`config.mk`:
```
export PLATFORM = ihp-sg13g2
export DESIGN_NAME = addsub_pipe_flat
export DESIGN_NICKNAME = d
export VERILOG_FILES = /design/src/rtl/addsub_pkg.sv /design/src/rtl/addsub_if.sv /design/src/rtl/addsub_stage.sv /design/src/rtl/addsub_pipe.sv /design/src/flat_wrapper.sv
export SDC_FILE = /design/constraint.sdc
export NUM_CORES = 1
export LEC_CHECK = 0
export BUFFER_PORTS_ARGS = -buffer_cell sg13g2_buf_2
export CAP_MARGIN = 20
export CELL_PAD_IN_SITES_DETAIL_PLACEMENT = 1
export CELL_PAD_IN_SITES_GLOBAL_PLACEMENT = 1
export CORE_ASPECT_RATIO = 1.4
export CORE_MARGIN = 22
export CORE_UTILIZATION = 43
export CTS_CLUSTER_DIAMETER = 120
export DETAILED_ROUTE_END_ITERATION = 7
export GPL_ROUTABILITY_DRIVEN = 0
export HOLD_SLACK_MARGIN = 0.15
export MAX_ROUTING_LAYER = Metal4
export PLACE_DENSITY_LB_ADDON = 0.2
export SYNTH_ARGS = -nofsm -noshare
export SYNTH_HDL_FRONTEND = slang
export SYNTH_SLANG_ARGS = --single-unit
```
`constraint.sdc`:
```
create_clock -name clk -period 1.2 [get_ports clk]
set_input_delay 0.12 -clock clk [delete_from_list [all_inputs] [get_ports clk]]
set_output_delay 0.12 -clock clk [all_outputs]
set_load 0.02 [all_outputs]
```
`src/rtl/addsub_pkg.sv`:
```
// Shared types and constants for the pipelined adder/subtractor.
// Optional saturation is enabled elsewhere with the ADDSUB_SAT_EN macro.
package addsub_pkg;

  localparam logic OP_ADD = 1'b0;
  localparam logic OP_SUB = 1'b1;

  typedef struct packed {
    logic c_out;
    logic ovf;
    logic zero;
    logic neg;
  } flags_t;

  function automatic int chunkWidth(input int width, input int stages);
    return width / stages;
  endfunction

endpackage

```
`src/rtl/addsub_if.sv`:
```
// Operand/result handshake bundle for addsub_pipe.
// The sat member exists only when ADDSUB_SAT_EN is defined.
interface addsub_if #(
  parameter int WIDTH = 8
) ();

  logic             in_valid;
  logic             in_ready;
  logic [WIDTH-1:0] a;
  logic [WIDTH-1:0] b;
  logic             op_sub;
  logic             c_in;
`ifdef ADDSUB_SAT_EN
  logic             sat;
`endif
  logic             out_valid;
  logic             out_ready;
  logic [WIDTH-1:0] sum;
  logic             c_out;
  logic             ovf;
  logic             zero;
  logic             neg;

  modport master (
`ifdef ADDSUB_SAT_EN
    output sat,
`endif
    output in_valid, a, b, op_sub, c_in, out_ready,
    input  in_ready, out_valid, sum, c_out, ovf, zero, neg
  );

  modport slave (
`ifdef ADDSUB_SAT_EN
    input  sat,
`endif
    input  in_valid, a, b, op_sub, c_in, out_ready,
    output in_ready, out_valid, sum, c_out, ovf, zero, neg
  );

endinterface

```
`src/rtl/addsub_stage.sv`:
```
// One carry-chunk of the pipeline: adds slice IDX of the skewed operands
// and registers the beat, loading when empty or when the next stage loads.
module addsub_stage #(
  parameter int WIDTH = 8,
  parameter int CHUNK = 4,
  parameter int IDX   = 0
) (
  input  logic             clk,
  input  logic             rst,
  input  logic             i_valid,
  output logic             o_ready,
  input  logic             i_ready,
  input  logic [WIDTH-1:0] i_a,
  input  logic [WIDTH-1:0] i_b,
  input  logic [WIDTH-1:0] i_sum,
  input  logic             i_carry,
  input  logic             i_sat,
  output logic             o_valid,
  output logic [WIDTH-1:0] o_a,
  output logic [WIDTH-1:0] o_b,
  output logic [WIDTH-1:0] o_sum,
  output logic             o_carry,
  output logic             o_sat
);

  logic             w_load;
  logic [CHUNK:0]   w_chunk;
  logic [WIDTH-1:0] w_sum;

  logic             r_valid;
  logic [WIDTH-1:0] r_a;
  logic [WIDTH-1:0] r_b;
  logic [WIDTH-1:0] r_sum;
  logic             r_carry;
  logic             r_sat;

  assign w_load  = !r_valid || i_ready;
  assign o_ready = w_load;

  assign w_chunk = {1'b0, i_a[IDX*CHUNK +: CHUNK]}
                 + {1'b0, i_b[IDX*CHUNK +: CHUNK]}
                 + {{CHUNK{1'b0}}, i_carry};

  always_comb begin
    w_sum = i_sum;
    w_sum[IDX*CHUNK +: CHUNK] = w_chunk[CHUNK-1:0];
  end

  // Data registers only move with a real beat so a stalled or drained
  // output keeps presenting the last result.
  always_ff @(posedge clk) begin
    if (rst) begin
      r_valid <= 1'b0;
      r_a     <= '0;
      r_b     <= '0;
      r_sum   <= '0;
      r_carry <= 1'b0;
      r_sat   <= 1'b0;
    end else if (w_load) begin
      r_valid <= i_valid;
      if (i_valid) begin
        r_a     <= i_a;
        r_b     <= i_b;
        r_sum   <= w_sum;
        r_carry <= w_chunk[CHUNK];
        r_sat   <= i_sat;
      end
    end
  end

  assign o_valid = r_valid;
  assign o_a     = r_a;
  assign o_b     = r_b;
  assign o_sum   = r_sum;
  assign o_carry = r_carry;
  assign o_sat   = r_sat;

endmodule

```
`src/rtl/addsub_pipe.sv`:
```
// Pipelined two's-complement adder/subtractor, STAGES carry chunks deep.
// Define ADDSUB_SAT_EN to add the sat input and clamp on signed overflow.
module addsub_pipe
  import addsub_pkg::*;
#(
  parameter int WIDTH  = 8,
  parameter int STAGES = 2
) (
  input  logic     clk,
  input  logic     rst,
  addsub_if.slave  bus
);

  localparam int CHUNK = chunkWidth(WIDTH, STAGES);

  if ((WIDTH < 2) || (STAGES < 1) || (STAGES > WIDTH) || ((WIDTH % STAGES) != 0)) begin : g_badParams
    $error("addsub_pipe: WIDTH must be >= 2 and a multiple of STAGES, 1 <= STAGES <= WIDTH");
  end

  logic             w_isSub;
  logic             w_valid [STAGES+1];
  logic             w_ready [STAGES+1];
  logic [WIDTH-1:0] w_a     [STAGES+1];
  logic [WIDTH-1:0] w_b     [STAGES+1];
  logic [WIDTH-1:0] w_sum   [STAGES+1];
  logic             w_carry [STAGES+1];
  logic             w_sat   [STAGES+1];
  logic [WIDTH-1:0] w_result;
  logic             w_ovf;
  flags_t           w_flags;

  // Subtraction is A + ~B + ~c_in, so c_in becomes a borrow-in.
  assign w_isSub     = (bus.op_sub == OP_SUB);
  assign w_valid[0]  = bus.in_valid;
  assign w_a[0]      = bus.a;
  assign w_b[0]      = bus.b ^ {WIDTH{w_isSub}};
  assign w_sum[0]    = '0;
  assign w_carry[0]  = bus.c_in ^ w_isSub;
`ifdef ADDSUB_SAT_EN
  assign w_sat[0]    = bus.sat;
`else
  assign w_sat[0]    = 1'b0;
`endif
  assign w_ready[STAGES] = bus.out_ready;

  for (genvar k = 0; k < STAGES; k++) begin : g_stage
    addsub_stage #(
      .WIDTH (WIDTH),
      .CHUNK (CHUNK),
      .IDX   (k)
    ) u_stage (
      .clk     (clk),
      .rst     (rst),
      .i_valid (w_valid[k]),
      .o_ready (w_ready[k]),
      .i_ready (w_ready[k+1]),
      .i_a     (w_a[k]),
      .i_b     (w_b[k]),
      .i_sum   (w_sum[k]),
      .i_carry (w_carry[k]),
      .i_sat   (w_sat[k]),
      .o_valid (w_valid[k+1]),
      .o_a     (w_a[k+1]),
      .o_b     (w_b[k+1]),
      .o_sum   (w_sum[k+1]),
      .o_carry (w_carry[k+1]),
      .o_sat   (w_sat[k+1])
    );
  end

  // Carry into the MSB is recovered as sum ^ a ^ beff at that bit.
  always_comb begin
    w_ovf    = w_sum[STAGES][WIDTH-1] ^ w_a[STAGES][WIDTH-1]
             ^ w_b[STAGES][WIDTH-1] ^ w_carry[STAGES];
    w_result = w_sum[STAGES];
`ifdef ADDSUB_SAT_EN
    if (w_sat[STAGES] && w_ovf) begin
      w_result = w_a[STAGES][WIDTH-1] ? {1'b1, {(WIDTH-1){1'b0}}}
                                      : {1'b0, {(WIDTH-1){1'b1}}};
    end
`endif
    w_flags.c_out = w_carry[STAGES];
    w_flags.ovf   = w_ovf;
    w_flags.zero  = w_valid[STAGES] && (w_result == '0);
    w_flags.neg   = w_result[WIDTH-1];
  end

  assign bus.in_ready  = w_ready[0];
  assign bus.out_valid = w_valid[STAGES];
  assign bus.sum       = w_result;
  assign bus.c_out     = w_flags.c_out;
  assign bus.ovf       = w_flags.ovf;
  assign bus.zero      = w_flags.zero;
  assign bus.neg       = w_flags.neg;

endmodule
```
`src/flat_wrapper.sv`:
```
// flat-port wrapper written by rule: the top's interface ports become plain ports
module addsub_pipe_flat import addsub_pkg::*;
#(
  parameter int WIDTH  = 8,
  parameter int STAGES = 2
)
  (clk, rst, bus_in_valid, bus_a, bus_b, bus_op_sub, bus_c_in, bus_out_ready, bus_in_ready, bus_out_valid, bus_sum, bus_c_out, bus_ovf, bus_zero, bus_neg);
  addsub_if #(.WIDTH(WIDTH)) bus_i ();
  input  logic clk;
  input  logic rst;
  input wire logic [$bits(bus_i.in_valid)-1:0] bus_in_valid;
  input wire logic [$bits(bus_i.a)-1:0] bus_a;
  input wire logic [$bits(bus_i.b)-1:0] bus_b;
  input wire logic [$bits(bus_i.op_sub)-1:0] bus_op_sub;
  input wire logic [$bits(bus_i.c_in)-1:0] bus_c_in;
  input wire logic [$bits(bus_i.out_ready)-1:0] bus_out_ready;
  output wire logic [$bits(bus_i.in_ready)-1:0] bus_in_ready;
  output wire logic [$bits(bus_i.out_valid)-1:0] bus_out_valid;
  output wire logic [$bits(bus_i.sum)-1:0] bus_sum;
  output wire logic [$bits(bus_i.c_out)-1:0] bus_c_out;
  output wire logic [$bits(bus_i.ovf)-1:0] bus_ovf;
  output wire logic [$bits(bus_i.zero)-1:0] bus_zero;
  output wire logic [$bits(bus_i.neg)-1:0] bus_neg;
  assign bus_i.in_valid = bus_in_valid;
  assign bus_i.a = bus_a;
  assign bus_i.b = bus_b;
  assign bus_i.op_sub = bus_op_sub;
  assign bus_i.c_in = bus_c_in;
  assign bus_i.out_ready = bus_out_ready;
  assign bus_in_ready = bus_i.in_ready;
  assign bus_out_valid = bus_i.out_valid;
  assign bus_sum = bus_i.sum;
  assign bus_c_out = bus_i.c_out;
  assign bus_ovf = bus_i.ovf;
  assign bus_zero = bus_i.zero;
  assign bus_neg = bus_i.neg;
  addsub_pipe #(.WIDTH(WIDTH), .STAGES(STAGES)) u_core (.clk(clk), .rst(rst), .bus(bus_i));
endmodule
```
`ihp-sg13g2_excerpts/config.mk`:
```
# From ihp-sg13g2/config.mk (excerpt)
# The design's config.mk overrides what is set with ?=.
export DONT_USE_CELLS += \
sg13g2_lgcp_1 \
sg13g2_sighold \
sg13g2_slgcp_1 \
sg13g2_dfrbp_2
export CORE_MARGIN ?= 17.5
export PLACE_DENSITY ?= 0.65
export MIN_ROUTING_LAYER    ?= Metal2
export MAX_ROUTING_LAYER    ?= Metal5
```
`ihp-sg13g2_excerpts/tech.lef`:
```
# From ihp-sg13g2/lef/sg13g2_tech.lef (excerpt)
LAYER Metal2
  TYPE ROUTING ;
  DIRECTION VERTICAL ;
  PITCH 0.48 ;
  WIDTH 0.20 ;
END Metal2
LAYER Metal3
  TYPE ROUTING ;
  DIRECTION HORIZONTAL ;
  PITCH 0.42 ;
  WIDTH 0.20 ;
END Metal3
LAYER Metal4
  TYPE ROUTING ;
  DIRECTION VERTICAL ;
  PITCH 0.48 ;
  WIDTH 0.20 ;
END Metal4
LAYER Metal5
  TYPE ROUTING ;
  DIRECTION HORIZONTAL ;
  PITCH 0.42 ;
  WIDTH 0.20 ;
END Metal5
# From ihp-sg13g2/lef/sg13g2_stdcell.lef (excerpt)
SITE CoreSite
  CLASS CORE ;
  SIZE 0.48 BY 3.78 ;
END CoreSite
```
`ihp-sg13g2_excerpts/setRC.tcl`:
```
# From ihp-sg13g2/setRC.tcl (excerpt)
# kohm/um and pF/um, for estimates until the routed wires are extracted.
set_layer_rc -layer Metal2 -resistance 2.53519E-03 -capacitance 1.69121E-04
set_layer_rc -layer Metal3 -resistance 1.54329E-03 -capacitance 1.82832E-04
set_layer_rc -layer Metal4 -resistance 6.31424E-04 -capacitance 1.66454E-04
set_layer_rc -layer Metal5 -resistance 6.84051E-04 -capacitance 8.57431E-05
set_wire_rc -signal -resistance 2.07259E-03 -capacitance 1.73072E-04
set_wire_rc -clock -resistance 2.48603E-03 -capacitance 1.44812E-04
```
`ihp-sg13g2_excerpts/cells.lib`:
```
/* An excerpt, not the whole library; the values are those that the flow read. It holds, for a
   selection of cell families, the type with the most total area after synthesis of the first run.
   Some cells of the worst setup path after synthesis of the first run are included. Delay tables
   are given for some arcs of that path, cut to the rows and columns near its slews and loads. Where
   several tables fit an arc's edges, the slowest sets its delay; tables that set no delay on this
   path are left out. Further tables are examples, with their first few index points only.
   Everything else is left out. */
/* ihp-sg13g2/lib/sg13g2_stdcell_typ_1p20V_25C.lib */
library (sg13g2_stdcell_typ_1p20V_25C) {
  delay_model : table_lookup;
  capacitive_load_unit (1,pf);
  leakage_power_unit : "1pW";
  time_unit : "1ns";
  voltage_unit : "1V";
  nom_temperature : 25;
  nom_voltage : 1.2;
  operating_conditions (sg13g2_stdcell_typ_1p20V_25C) {
    process : 1;
    temperature : 25;
    voltage : 1.2;
  }
  lu_table_template (TIMING_DELAY_7x7ds1) {
    variable_1 : input_net_transition;
    variable_2 : total_output_net_capacitance;
  }
  power_lut_template (passive_POWER_7x1ds1) {
    variable_1 : input_transition_time;
  }
  cell (sg13g2_a21o_1) {
    area : 12.7008;
    pin (X) {
      direction : "output";
      function : "((A1*A2)+B1)";
      max_capacitance : 0.3;
      timing () {
        related_pin : "B1";
        timing_sense : positive_unate;
        timing_type : combinational;
        when : "(A1 * !A2)";
        cell_fall (TIMING_DELAY_7x7ds1) {
          index_1 ("0.0186, 0.0966");
          index_2 ("0.001, 0.0234, 0.039");
          values ( \
            "0.0901402, 0.154753, 0.190701", \
            "0.12255, 0.187535, 0.223801" \
          );
        }
      }
    }
    pin (A1) {
      direction : "input";
      capacitance : 0.00271758;
      rise_capacitance : 0.00270998;
      fall_capacitance : 0.00272519;
    }
    pin (A2) {
      direction : "input";
      capacitance : 0.00280734;
      rise_capacitance : 0.00285139;
      fall_capacitance : 0.00276328;
    }
    pin (B1) {
      direction : "input";
      capacitance : 0.00263163;
      rise_capacitance : 0.00269596;
      fall_capacitance : 0.00256731;
    }
  }
  cell (sg13g2_a21oi_1) {
    area : 9.072;
    cell_leakage_power : 114.477;
    pin (Y) {
      direction : "output";
      function : "!((A1*A2)+B1)";
      max_capacitance : 0.3;
    }
    pin (A1) {
      direction : "input";
      capacitance : 0.00301392;
      rise_capacitance : 0.00298592;
      fall_capacitance : 0.00304192;
    }
    pin (A2) {
      direction : "input";
      capacitance : 0.00304949;
      rise_capacitance : 0.00309582;
      fall_capacitance : 0.00300316;
    }
    pin (B1) {
      direction : "input";
      capacitance : 0.00287829;
      rise_capacitance : 0.0029488;
      fall_capacitance : 0.00280779;
    }
  }
  cell (sg13g2_and2_1) {
    area : 9.072;
    pin (X) {
      direction : "output";
      function : "(A*B)";
      max_capacitance : 0.3;
      timing () {
        related_pin : "B";
        timing_sense : positive_unate;
        timing_type : combinational;
        cell_fall (TIMING_DELAY_7x7ds1) {
          index_1 ("0.0966, 0.174, 0.3294");
          index_2 ("0.001, 0.0234");
          values ( \
            "0.0973659, 0.155017", \
            "0.120862, 0.179861", \
            "0.154212, 0.216689" \
          );
        }
      }
    }
    pin (A) {
      direction : "input";
      capacitance : 0.00254256;
      rise_capacitance : 0.00254437;
      fall_capacitance : 0.00254074;
    }
    pin (B) {
      direction : "input";
      capacitance : 0.00253612;
      rise_capacitance : 0.0025895;
      fall_capacitance : 0.00248274;
    }
  }
  cell (sg13g2_dfrbpq_1) {
    area : 48.9888;
    cell_leakage_power : 510.516;
    pin (Q) {
      direction : "output";
      function : "IQ";
      max_capacitance : 0.3;
      timing () {
        related_pin : "CLK";
        timing_sense : non_unate;
        timing_type : rising_edge;
        cell_rise (TIMING_DELAY_7x7ds1) {
          index_1 ("0.0186, 0.0966");
          index_2 ("0.001, 0.0234, 0.039, 0.0648");
          values ( \
            "0.156312, 0.221556, 0.264872, 0.336742", \
            "0.193883, 0.259702, 0.303134, 0.374646" \
          );
        }
      }
    }
    pin (CLK) {
      direction : "input";
      capacitance : 0.00276968;
      rise_capacitance : 0.00296935;
      fall_capacitance : 0.00253673;
      internal_power () {
        rise_power (passive_POWER_7x1ds1) {
          index_1 ("0.0186, 0.0966");
          values ( \
            "0.0110468, 0.0106605" \
          );
        }
      }
    }
    pin (D) {
      direction : "input";
      capacitance : 0.00141962;
      rise_capacitance : 0.00140953;
      fall_capacitance : 0.00142972;
    }
    pin (RESET_B) {
      direction : "input";
      capacitance : 0.00508666;
      rise_capacitance : 0.00509659;
      fall_capacitance : 0.00507838;
    }
    ff (IQ,IQN) {
      clear : "RESET_B'";
      clocked_on : "CLK";
      next_state : "D";
    }
  }
  cell (sg13g2_nand2_1) {
    area : 7.2576;
    cell_leakage_power : 81.2456;
    pin (Y) {
      direction : "output";
      function : "!(A*B)";
      max_capacitance : 0.3;
      timing () {
        related_pin : "B";
        timing_sense : negative_unate;
        timing_type : combinational;
        cell_rise (TIMING_DELAY_7x7ds1) {
          index_1 ("0.0186, 0.0966");
          index_2 ("0.001, 0.0234");
          values ( \
            "0.0264791, 0.090237", \
            "0.0522366, 0.133473" \
          );
        }
      }
    }
    pin (A) {
      direction : "input";
      capacitance : 0.00288593;
      rise_capacitance : 0.00292764;
      fall_capacitance : 0.00284422;
    }
    pin (B) {
      direction : "input";
      capacitance : 0.00297812;
      rise_capacitance : 0.00309603;
      fall_capacitance : 0.0028602;
    }
  }
}
```
; ---- Word-level counts from Yosys, hierarchy flattened
; Cells that the tools add are included.
[totals]
in_bits = 22
elab_cells = 27
reg_bits = 48
output_inout_bits = 14
[classes]
n_bitwise = 5
n_addsub = 4
reduce_logical = 8
[ops]
columns = cell, n
row1 = $add 4x4->5, 2
row2 = $add 5x1->5, 2
row3 = $logic_not 8->1, 1
row4 = $xor 8x8->8, 1
row5 = $reduce_and 2->1, 2
row6 = $xor 1x1->1, 4
row7 = $logic_not 1->1, 2
row8 = $logic_or 1x1->1, 2
row9 = $logic_and 1x1->1, 1

; ---- Longest topological paths before layout
; Gate-level depths: netlist of the first run.
[logic_depth]
word_depth = 4
depth_mapped = 7
mapped_depth_nobuf = 6

; ---- Cells and area by module
; From an unflattened synthesis of the first run, not the netlist that was laid out.
[unflattened]
hier_cells = 305
hier_area_um2 = 5011.3
[modules_own_cells]
columns = mod, n_inst, cells_per_inst, area_each_um2, seq_area_each_um2
row1 = addsub_stage (u_core.g_stage[1].u_stage), 1, 148, 2407.6, 1322.7
row2 = addsub_stage (u_core.g_stage[0].u_stage), 1, 138, 2349.6, 1322.7
row3 = addsub_pipe, 1, 19, 254.0, 0.0

; ---- Worst setup path before layout of the first run
; Ideal clock, no wire load.
[synth_path]
kind = register to register
from = register u_core.g_stage[1].u_stage.r_valid
to = register u_core.g_stage[0].u_stage.r_carry
path_stages_with_launch = 8
t_required_ns = 1.081
setup_ns = 0.119
n_path_buf = 1
period_less_slack_ns = 1.150
slack_ns = 0.050
arrival_time_ns = 1.031
cell_sequence = dfrbpq_1 > nand3b_1 > and2_1 > buf_2 > nand2_1 > nor4_1 > a21o_1 > a21o_1
[synth_via]
elab_chain_cells = 4
[synth_rtl]
columns = item, line_no
row1 = start: declaration, addsub_stage.sv:30  ; logic r_valid;
row2 = start signal: assignment, addsub_stage.sv:60  ; r_valid <= i_valid;
row3 = $logic_not 1->1, addsub_stage.sv:37  ; assign w_load = !r_valid || i_ready;
row4 = $logic_or 1x1->1 (2 in series), addsub_stage.sv:37
row5 = named net bus_in_ready, flat_wrapper.sv:17  ; output wire logic [$bits(bus_i.in_ready)-1:0] bus_in_ready;
row6 = $reduce_and 2->1 (no source line), n/a
row7 = end signal: assignment, addsub_stage.sv:65  ; r_carry <= w_chunk[CHUNK];
row8 = end: declaration, addsub_stage.sv:34  ; logic r_carry;
; The timed path passes the listed nets, and every way through them passes these cells.
; A chain may end at the register's enable or synchronous reset.

; ---- Worst setup path after layout of the first run
[layout_path]
from = register u_core.g_stage[0].u_stage.r_valid
to = register u_core.g_stage[0].u_stage.r_b[7]
[layout_via]
elab_chain_cells = 3
[layout_rtl]
columns = item, line_no
row1 = start: declaration, addsub_stage.sv:30
row2 = start signal: assignment, addsub_stage.sv:60
row3 = $logic_not 1->1, addsub_stage.sv:37
row4 = $logic_or 1x1->1, addsub_stage.sv:37
row5 = $reduce_and 2->1 (no source line), n/a
row6 = end signal: assignment, addsub_stage.sv:63  ; r_b <= i_b;
row7 = end: declaration, addsub_stage.sv:32  ; logic [WIDTH-1:0] r_b;
; No other way between the ends.

; ---- Cells and area after synthesis of the first run, for the excerpt's cell types
[synth_cells_by_type]
columns = cell_type, n, total_area_um2
row1 = dfrbpq_1, 26, 1273.7
row2 = nand2_1, 43, 312.1
row3 = a21oi_1, 31, 281.2
row4 = a21o_1, 6, 76.2
row5 = and2_1, 5, 45.4
row6 = types not in the excerpt (24), 117, 1202.8
row7 = all cells, 228, 3191.4

; ---- Worst setup path after synthesis of the first run, arc by arc
; Ideal clock, no wire load.
[synth_launch]
kind = register to register
launch_clock_arrival_ns = 0.0000
[synth_arcs]
columns = cell_type, arc, edges, in_slew_ns, fanout, load_pF, cell_delay_ns, out_arrival_ns
row1 = dfrbpq_1, CLK->Q, rise->rise, 0.0000, 4, 0.0293, 0.2289, 0.2289
row2 = nand3b_1, B->Y, rise->fall, 0.1269, 4, 0.0284, 0.2681, 0.4970
row3 = and2_1, B->X, fall->fall, 0.2574, 1, 0.0026, 0.1430, 0.6400
row4 = buf_2, A->X, fall->fall, 0.0276, 6, 0.0172, 0.0871, 0.7271
row5 = nand2_1, B->Y, fall->rise, 0.0394, 2, 0.0060, 0.0486, 0.7757
row6 = nor4_1, C->Y, rise->fall, 0.0442, 1, 0.0028, 0.0435, 0.8193
row7 = a21o_1, A2->X, fall->fall, 0.0480, 1, 0.0026, 0.1168, 0.9361
row8 = a21o_1, B1->X, fall->fall, 0.0265, 1, 0.0014, 0.0947, 1.0308
[synth_path_end]
arrival_time_ns = 1.0308
t_required_ns = 1.0812
slack_ns = 0.0504

==> results of run 1 <==
==> layer usage <==
metal | vias to the layer above | share of wire
Metal1 | 921 | -
Metal2 | 723 | 0.64
Metal3 | 29 | 0.33
Metal4 | 0 | 0.025
Metal5 | - | 0
==> layout by cell type (no fill, tap or decap) <==
| master | netlist | layout |
|---|---|---|
| nor2_1 | 21 | 21 |
| a21oi_1 | 31 | 31 |
| nor3_1 | 5 | 5 |
| nor2_2 | 1 | 1 |
| nand2_2 | 0 | 1 |
| and2_1 | 5 | 5 |
| a22oi_1 | 3 | 3 |
| a221oi_1 | 4 | 4 |
| dfrbpq_1 | 26 | 26 |
| inv_1 | 10 | 12 |
| nor2b_1 | 3 | 3 |
| nand3b_1 | 6 | 6 |
| o21ai_1 | 12 | 12 |
| nand2b_2 | 1 | 1 |
| xnor2_1 | 18 | 18 |
| or4_1 | 1 | 1 |
| nor2b_2 | 1 | 1 |
| nand3_1 | 5 | 5 |
| buf_8 | 0 | 1 |
| nand2_1 | 43 | 42 |
| nor4_1 | 5 | 5 |
| buf_2 | 3 | 35 |
| nand4_1 | 1 | 1 |
| buf_4 | 1 | 6 |
| dlygate4sd3_1 | 0 | 5 |
| tiehi | 1 | 26 |
| buf_1 | 7 | 15 |
| and3_1 | 1 | 1 |
| xor2_1 | 2 | 2 |
| nand2b_1 | 4 | 4 |
| a21o_1 | 6 | 6 |
==> cells in the mapped netlist (2+ instances only) <==
library cell / instances
nand2_1: 43
a21oi_1: 31
dfrbpq_1: 26
nor2_1: 21
xnor2_1: 18
o21ai_1: 12
inv_1: 10
buf_1: 7
a21o_1: 6
nand3b_1: 6
and2_1: 5
nand3_1: 5
nor3_1: 5
nor4_1: 5
a221oi_1: 4
nand2b_1: 4
a22oi_1: 3
buf_2: 3
nor2b_1: 3
xor2_1: 2
==> flip-flops by register name, summed over array words and instances (netlist names) <==
register                        cells
u_core.g_stage.u_stage.o_sum       12
u_core.g_stage.u_stage.o_a          5
u_core.g_stage.u_stage.o_b          5
u_core.g_stage.u_stage.o_carry      2
u_core.g_stage.u_stage.o_valid      2
==> metrics by stage <==
stage	setup slack (ns)	util	area [um^2]
after CTS	0.0473	0.543	3860
after global placement	0.0622	0.519	3700
after floorplan	0.0504	-	3370
final	0.121	0.543	3870
after global routing	0.00436	0.543	3870
after detailed placement	0.0288	0.519	3700
==> cells by family after synthesis <==
family	count (synthesis)	synth area share
AOI/OAI and AO/OA	56	0.175
xor gates and xnor gates	20	0.0910
buffers and inverters	22	0.0603
DFF	26	0.399
other	1	0.00227
and+or+nand+nor	103	0.273
==> repair_timing <==
action,in CTS,in global routing
resized for setup,0,1
hold buffers,5,0
hold endpoints to repair,5,0
setup endpoints to repair,0,4
==> worst paths after layout <==
check	startpoint	slack, ns	endpoint
worst max-delay path	u_core.g_stage[0].u_stage.o_valid	0.12	u_core.g_stage[0].u_stage.o_b[7]
worst min register to register	u_core.g_stage[1].u_stage.o_b[7]	0.31	u_core.g_stage[1].u_stage.o_b[7]
worst min-delay path	rst	0.17	u_core.g_stage[0].u_stage.o_sum[2]
worst max register to register	u_core.g_stage[0].u_stage.o_valid	0.12	u_core.g_stage[0].u_stage.o_b[7]
==> cell type report <==
class	count	area, um^2
fill	542	3260
tie	26	189
sequential	26	1270
inverter	10	54.4
clock inverter	2	10.9
multi-input combinational	179	1720
timing repair buffer	57	546
clock buffer	5	72.6
==> critical path, stage by stage (launching register included) <==
cell	delay, ns
dfrbpq_1	0.22
nand3b_1	0.22
nand2_2	0.15
buf_1	0.18
nor2_1	0.07
a21oi_1	0.07
nor2_1	0.04
==> power by group <==
group / switching [mW] / internal, mW
logic: 0.173 / 0.137
clock network: 0.181 / 0.159
registers: 0.0281 / 1.23
total: 0.382 / 1.53
==> results.cfg, run 1 <==
[synthesis]
netlist_top_cells_area = dfrbpq_1, nand2_1, a21oi_1
yosys.area.top_type = dfrbpq_1
synthCells = 228
seq_area_frac_synth = 0.399
postSynth.topFlopCell = dfrbpq_1
yosys.cell_types.count = 29
top_area_cell_type_share_of_the_netlist_area = 0.399
postSynthRegisterBits = 26
yosys_warnings = 1
area_of_the_mapped_netlist_mm2 = 0.00319
synth_area_per_cell_um2 = 14.0

[global_routing]
grt_pass1_vias = 1731
antenna_violations_before_repair = 0
metal4_usage = 0.00250
globalRoute.busiestLayer = Metal2
globalRoutemetal3Util = 0.0655
wire_length_of_the_first_global_routing_pass_mm = 10.8
global_route.usage.total = 0.0786
grt_use_metal2 = 0.172
grt_max_degree = 9
grt_remaining_overflow = 0

[routing]
wl_metal2_mm = 4.36
route.metal4.wl_um = 173
dr.pass1.iters = 4
drt_iter0_markers = 67
totalWireLength_mm = 6.79
wire_per_inst_um = 22.3
vias = 1673
wl_metal3_mm = 2.26
final_antenna_net_count = 0
via_per_inst = 5.49
drc_errors = 0

[run]
max-cap-violations = 0

[worst_setup_path]
critical_path.startpoint_type = flop
cp_data_arrival_time_ns = 1.16
worst-endpoint-required_ns = 1.28
maximum_fanout_encountered_on_the_critical_timing_path = 8
worst_r2r_path_depth = 6
worst_path_class_setup = flop to flop
critical_path_end_type = flop

[power]
power_density_mw_per_mm2 = 494
report.power.total_mw = 1.91
total_leakage_power_nw = 187
vdd_drop_max_v = 0.00386

[hold_path]
min_delay_path_depth = 3
hold_path_class = primary input to flop

[timing]
final-hold-violation-count = 0
finalClockSkew_ns = 0.00498
worst_slew_margin_rel = 0.890
timing.hold.ws_ns = 0.167
rsz_0062_raised_after_global_routing = no
layout_worst_path_cycle_share = 0.900
number_of_max_fanout_violations_in_the_final_report = 0
max_freq_mhz = 926
finalSetupViolations = 0
period_needed_ns = 1.08
worstMarginPinSlew_ns = 0.277
slew_viol_final = 0
finalSetupTns_ns = 0

[layout]
diodes = 0
design.final.nets = 327
synthToLayoutAreaGrowth_pct = 21.2
layoutNonFillerInstCount = 305
post_route_cells_drive_above_1_share = 0.151

[die]
die_area_mm2 = 0.0170
core_area_mm2 = 0.00712
num_tap_cells = 0
fp.dieH_um = 146
chipWidth_um = 117
io-pin-count = 36
num_rows = 26
initial_standard_cell_utilization_of_the_core = 0.448

[clock_tree]
clkTransAtPathRegs_ns = 0.05
cts_tree = done
clk_path_buf_depth = 2
cts-buffers-inserted = 5
cts_setup_buffers = 0
worst_skew_pair.late_latency_ns = 0.19
cts_max_level = 2
number_of_clock_sinks = 26
clockRootBuffer = buf_4

[place]
hpwl_mm = 5.66
dp.cells = 293
port_buffers = 35

[status]
outcome = finished clean
Power figures use the tool's default switching activity.
==> inputs of run 2 (changes only) <==
==> constraint.sdc (replaced) <==
create_clock -name clk -period 1.2 [get_ports clk]
set_input_delay 0.06 -clock clk [delete_from_list [all_inputs] [get_ports clk]]
set_output_delay 0.06 -clock clk [all_outputs]
set_load 0.02 [all_outputs]
==> results.cfg, run 2 (synthesis results as in run 1) <==
[die]
die_area_mm2 = 0.0170
io-pin-count = 36
chipWidth_um = 117
num_rows = 26
num_tap_cells = 0
core_area_mm2 = 0.00712
fp.dieH_um = 146
initial_standard_cell_utilization_of_the_core = 0.448

[clock_tree]
cts-buffers-inserted = 5
worst_skew_pair.late_latency_ns = 0.20
number_of_clock_sinks = 26
cts_setup_buffers = 0
cts_tree = done
clockRootBuffer = buf_4
clkTransAtPathRegs_ns = 0.05
cts_max_level = 2
clk_path_buf_depth = 2

[routing]
drc_errors = 0
vias = 1693
via_per_inst = 5.43
wire_per_inst_um = 21.5
drt_iter0_markers = 78
final_antenna_net_count = 0
dr.pass1.iters = 4
totalWireLength_mm = 6.71

[worst_setup_path]
cp_cell_sequence = dlygate4sd3_1, buf_2, nand3b_1, and2_1, nand2_1, nor4_1, a21o_1, a21o_1
critical_path.max_stage_delay_ns = 0.34
critical_path_end_type = flop
worst-endpoint-required_ns = 1.29
crit_slowest_cell = dlygate4sd3_1
worst_path_class_setup = primary input to flop
cp_common_cell = a21o_1
critical_path.startpoint_type = primary input
crit_buf_inv = 2
cp_data_arrival_time_ns = 1.19
critPathTopFamily = simple AND/OR/NAND/NOR gates
maximum_fanout_encountered_on_the_critical_timing_path = 4

[layout]
commonest_non_fill_non_tap_cells_in_the_layout = nand2_1, buf_2, a21oi_1, dfrbpq_1, tiehi
diodes = 0
fin_area_mm2 = 0.00396
layout_commonest_cell = nand2_1
synthToLayoutAreaGrowth_pct = 24.2
max_reg_flops = 12
design.final.nets = 334
post_route_cells_drive_above_1_share = 0.147

[place]
hpwl_mm = 5.41
post-place-ws_ns = 0.129
detailed_place.area_mm2 = 0.00368
port_buffers = 35

[timing]
period_needed_ns = 1.11
max_freq_mhz = 904
rsz_0062_raised_after_global_routing = no
timing.hold.ws_ns = 0.166
number_of_max_fanout_violations_in_the_final_report = 0
slew_viol_final = 0
finalClockSkew_ns = 0.00932
worst_slew_margin_rel = 0.910
worstMarginPinSlew_ns = 0.226
final_critical_path_setup_slack_ns = 0.0933
final-hold-violation-count = 0
layout_worst_path_cycle_share = 0.922
finalSetupTns_ns = 0
finalSetupViolations = 0

[status]
outcome = finished clean

[power]
power_density_mw_per_mm2 = 485
vdd_drop_max_v = 0.00366
total_leakage_power_nw = 178

[global_routing]
grt_max_degree = 9
global_route.usage.total = 0.0790
wire_length_of_the_first_global_routing_pass_mm = 11.0
antenna_violations_before_repair = 0
grt_remaining_overflow = 0
grt_pass1_vias = 1786

[hold_path]
hold_path_class = primary input to flop

[run]
max-cap-violations = 0
==> run 2: timing repair <==
item,in CTS,in global routing
endpoints found under the setup margin,0,5
hold buffers,12,0
endpoints found under the hold margin,11,0
resized for setup,0,2
==> run 2: cell type report <==
cell class | instances | area [um^2]
Tie cell | 26 | 189
Sequential cell | 26 | 1270
Multi-Input combinational cell | 179 | 1720
Fill cell | 549 | 3160
Clock buffer | 5 | 72.6
Timing Repair Buffer | 64 | 640
Clock inverter | 2 | 10.9
Inverter | 10 | 54.4
==> run 2: metrics by stage <==
step	total power, mW	cells	utilization
after detailed placement	1.57	293	0.516
after floorplan	1.47	253	-
after global routing	2.00	312	0.556
after CTS	1.93	312	0.556
final	1.92	312	0.556
after global placement	1.56	293	0.516
==> run 2: routing by layer <==
| layer | global-route usage | wire length (um) |
|---|---|---|
| Metal3 | 0.0690 | 2300 |
| Metal5 | - | 0 |
| Metal4 | 0 | 159 |
| Metal2 | 0.171 | 4250 |
==> run 2: worst paths after layout <==
path                                             end  cells after the start                               start  slack [ns]
setup / recovery   u_core.g_stage[0].u_stage.o_carry                      8                       bus_out_ready        0.09
hold reg to reg   u_core.g_stage[1].u_stage.o_sum[0]                      2  u_core.g_stage[0].u_stage.o_sum[0]        0.31
setup reg to reg  u_core.g_stage[1].u_stage.o_sum[7]                      6    u_core.g_stage[0].u_stage.o_a[4]        0.13
hold / removal     u_core.g_stage[0].u_stage.o_carry                      3                            bus_a[3]        0.17
==> run 2: worst register-to-register path: stages, from the launching register on <==
cell      delay (ns)
dfrbpq_1        0.21
o21ai_1         0.14
a21o_1          0.16
a21oi_1         0.11
o21ai_1         0.11
nand3b_1        0.10
a21oi_1         0.09
==> run 2: power by group <==
| group | internal (mW) | switching [mW] | total [mW] |
|---|---|---|---|
| clock | 0.159 | 0.185 | 0.345 |
| sequential | 1.23 | 0.0268 | 1.26 |
| combinational | 0.146 | 0.175 | 0.321 |
| total | 1.54 | 0.387 | 1.92 |
==> inputs of run 3 (changes only) <==
--- a/config.mk
+++ b/config.mk
@@ -11,7 +11,7 @@
 export CELL_PAD_IN_SITES_GLOBAL_PLACEMENT = 1
 export CORE_ASPECT_RATIO = 1.4
 export CORE_MARGIN = 22
-export CORE_UTILIZATION = 43
+export CORE_UTILIZATION = 47
 export CTS_CLUSTER_DIAMETER = 120
 export DETAILED_ROUTE_END_ITERATION = 7
 export GPL_ROUTABILITY_DRIVEN = 0
==> constraint.sdc (replaced) <==
create_clock -name clk -period 1.3 [get_ports clk]
set_input_delay 0.065 -clock clk [delete_from_list [all_inputs] [get_ports clk]]
set_output_delay 0.065 -clock clk [all_outputs]
set_load 0.02 [all_outputs]
==> results.cfg, run 3 (synthesis results as in run 1) <==
[layout]
layout_commonest_cell = nand2_1
max_reg_flops = 12
ff_latch_area_mm2 = 0.00127
post_route_cells_drive_above_1_share = 0.145
multi_input_comb_area_mm2 = 0.00172
layoutNonFillerInstCount = 311
commonest_non_fill_non_tap_cells_in_the_layout = nand2_1, buf_2, a21oi_1, dfrbpq_1, tiehi
synthToLayoutAreaGrowth_pct = 23.9
design.final.nets = 333
diodes = 0
nFillCells = 481

[timing]
finalClockSkew_ns = 0.00301
slew_viol_final = 0
number_of_max_fanout_violations_in_the_final_report = 0
worst_slew_margin_rel = 0.913
max_freq_mhz = 838
period_needed_ns = 1.19
rsz_0062_raised_after_global_routing = no
finalSetupTns_ns = 0
layout_worst_path_cycle_share = 0.918
finalSetupViolations = 0
final-hold-violation-count = 0
worstMarginPinSlew_ns = 0.217

[worst_setup_path]
critical_path.startpoint_type = primary input
critical_path_end_type = flop
maximum_fanout_encountered_on_the_critical_timing_path = 6
worst_path_class_setup = primary input to flop
worst-endpoint-required_ns = 1.38
cp_data_arrival_time_ns = 1.28

[die]
num_rows = 25
num_tap_cells = 0
io-pin-count = 36
die_area_mm2 = 0.0161
fp.dieH_um = 142
core_area_mm2 = 0.00653
initial_standard_cell_utilization_of_the_core = 0.489
chipWidth_um = 114

[power]
comb_power_share = 0.167
vdd_drop_max_v = 0.00546
power_density_mw_per_mm2 = 449
share_of_total_power_in_the_clock_network = 0.179
power_switching_share = 0.201
switching_power_mw = 0.358
sequentialPowerShare = 0.655
total_leakage_power_nw = 146
cellInternalPower_mw = 1.42

[place]
port_buffers = 35
dp.cells = 292
hpwl_mm = 5.62

[clock_tree]
clk_path_buf_depth = 2
cts-buffers-inserted = 5
clockRootBuffer = buf_4
cts_tree = done
clkTransAtPathRegs_ns = 0.05
cts_max_level = 2
cts_setup_buffers = 0
worst_skew_pair.late_latency_ns = 0.20
number_of_clock_sinks = 26

[global_routing]
grt_pass1_vias = 1846
antenna_violations_before_repair = 0
wire_length_of_the_first_global_routing_pass_mm = 11.2
global_route.usage.total = 0.0879
grt_remaining_overflow = 0
grt_max_degree = 9

[run]
max-cap-violations = 0

[status]
outcome = finished clean

[hold_path]
hold_path_class = primary input to flop

[routing]
via_per_inst = 5.56
totalWireLength_mm = 6.81
dr.pass1.iters = 4
route.metal4.wl_um = 247
wl_metal2_mm = 4.19
vias = 1728
final_antenna_net_count = 0
drt_iter0_markers = 104
wire_per_inst_um = 21.9
drc_errors = 0
wl_metal3_mm = 2.37
## run 3: cell type report
| cell class | instances | share of cell area |
|---|---|---|
| multi-input combinational | 179 | 0.436 |
| sequential | 26 | 0.322 |
| timing repair buffer | 63 | 0.160 |
| tie | 26 | 0.0477 |
| clock buffer | 5 | 0.0184 |
| inverter | 10 | 0.0138 |
| clock inverter | 2 | 0.00275 |
## run 3: layer usage
metal / GRT usage / share of wire / vias to the layer above
Metal1: - / - / 935
Metal2: 0.185 / 0.62 / 762
Metal3: 0.0773 / 0.35 / 31
Metal4: 0.00423 / 0.036 / 0
Metal5: - / 0 / -
## run 3: worst paths after layout
path                                                         start                                 end  slack, ns  depth (start not counted)
worst max-delay path                                 bus_out_ready   u_core.g_stage[0].u_stage.o_carry       0.11                          8
worst min-delay path                                      bus_a[3]   u_core.g_stage[0].u_stage.o_carry       0.18                          3
worst max register to register   u_core.g_stage[0].u_stage.o_valid   u_core.g_stage[0].u_stage.o_carry       0.20                          6
worst min register to register  u_core.g_stage[1].u_stage.o_sum[4]  u_core.g_stage[1].u_stage.o_sum[4]       0.31                          2
## run 3: metrics by stage
stage | instance area, um^2 | total power [mW] | hold slack, ns | setup slack [ns] | util
floorplan | 3370 | 1.36 | 0.168 | 0.150 | -
global placement | 3670 | 1.44 | 0.249 | 0.250 | 0.562
detailed placement | 3670 | 1.45 | 0.245 | 0.167 | 0.562
CTS | 3950 | 1.79 | 0.170 | 0.122 | 0.605
global route | 3950 | 1.85 | 0.169 | 0.0424 | 0.605
finish | 3950 | 1.78 | 0.177 | 0.107 | 0.605
## run 3: power by group through the flow
stage	clock (mW)	sequential, mW	combinational [mW]
after global placement	0	1.18	0.266
after global routing	0.352	1.17	0.331
final	0.317	1.16	0.296
after floorplan	0	1.18	0.180
after CTS	0.329	1.16	0.296
after detailed placement	0	1.18	0.273
## run 3: worst max-delay path, cell delays in order
cell and delay, ns:
dlygate4sd3_1 0.35, buf_2 0.08, nand3b_1 0.11, and2_1 0.19, nand2_1 0.10, nor4_1 0.16, a21o_1 0.14, a21o_1 0.07
## run 3: repair_timing
item / in CTS / in global routing
hold endpoints to repair: 11 / 0
resized for setup: 0 / 1
endpoints found under the setup margin: 0 / 1
hold buffers: 12 / 0
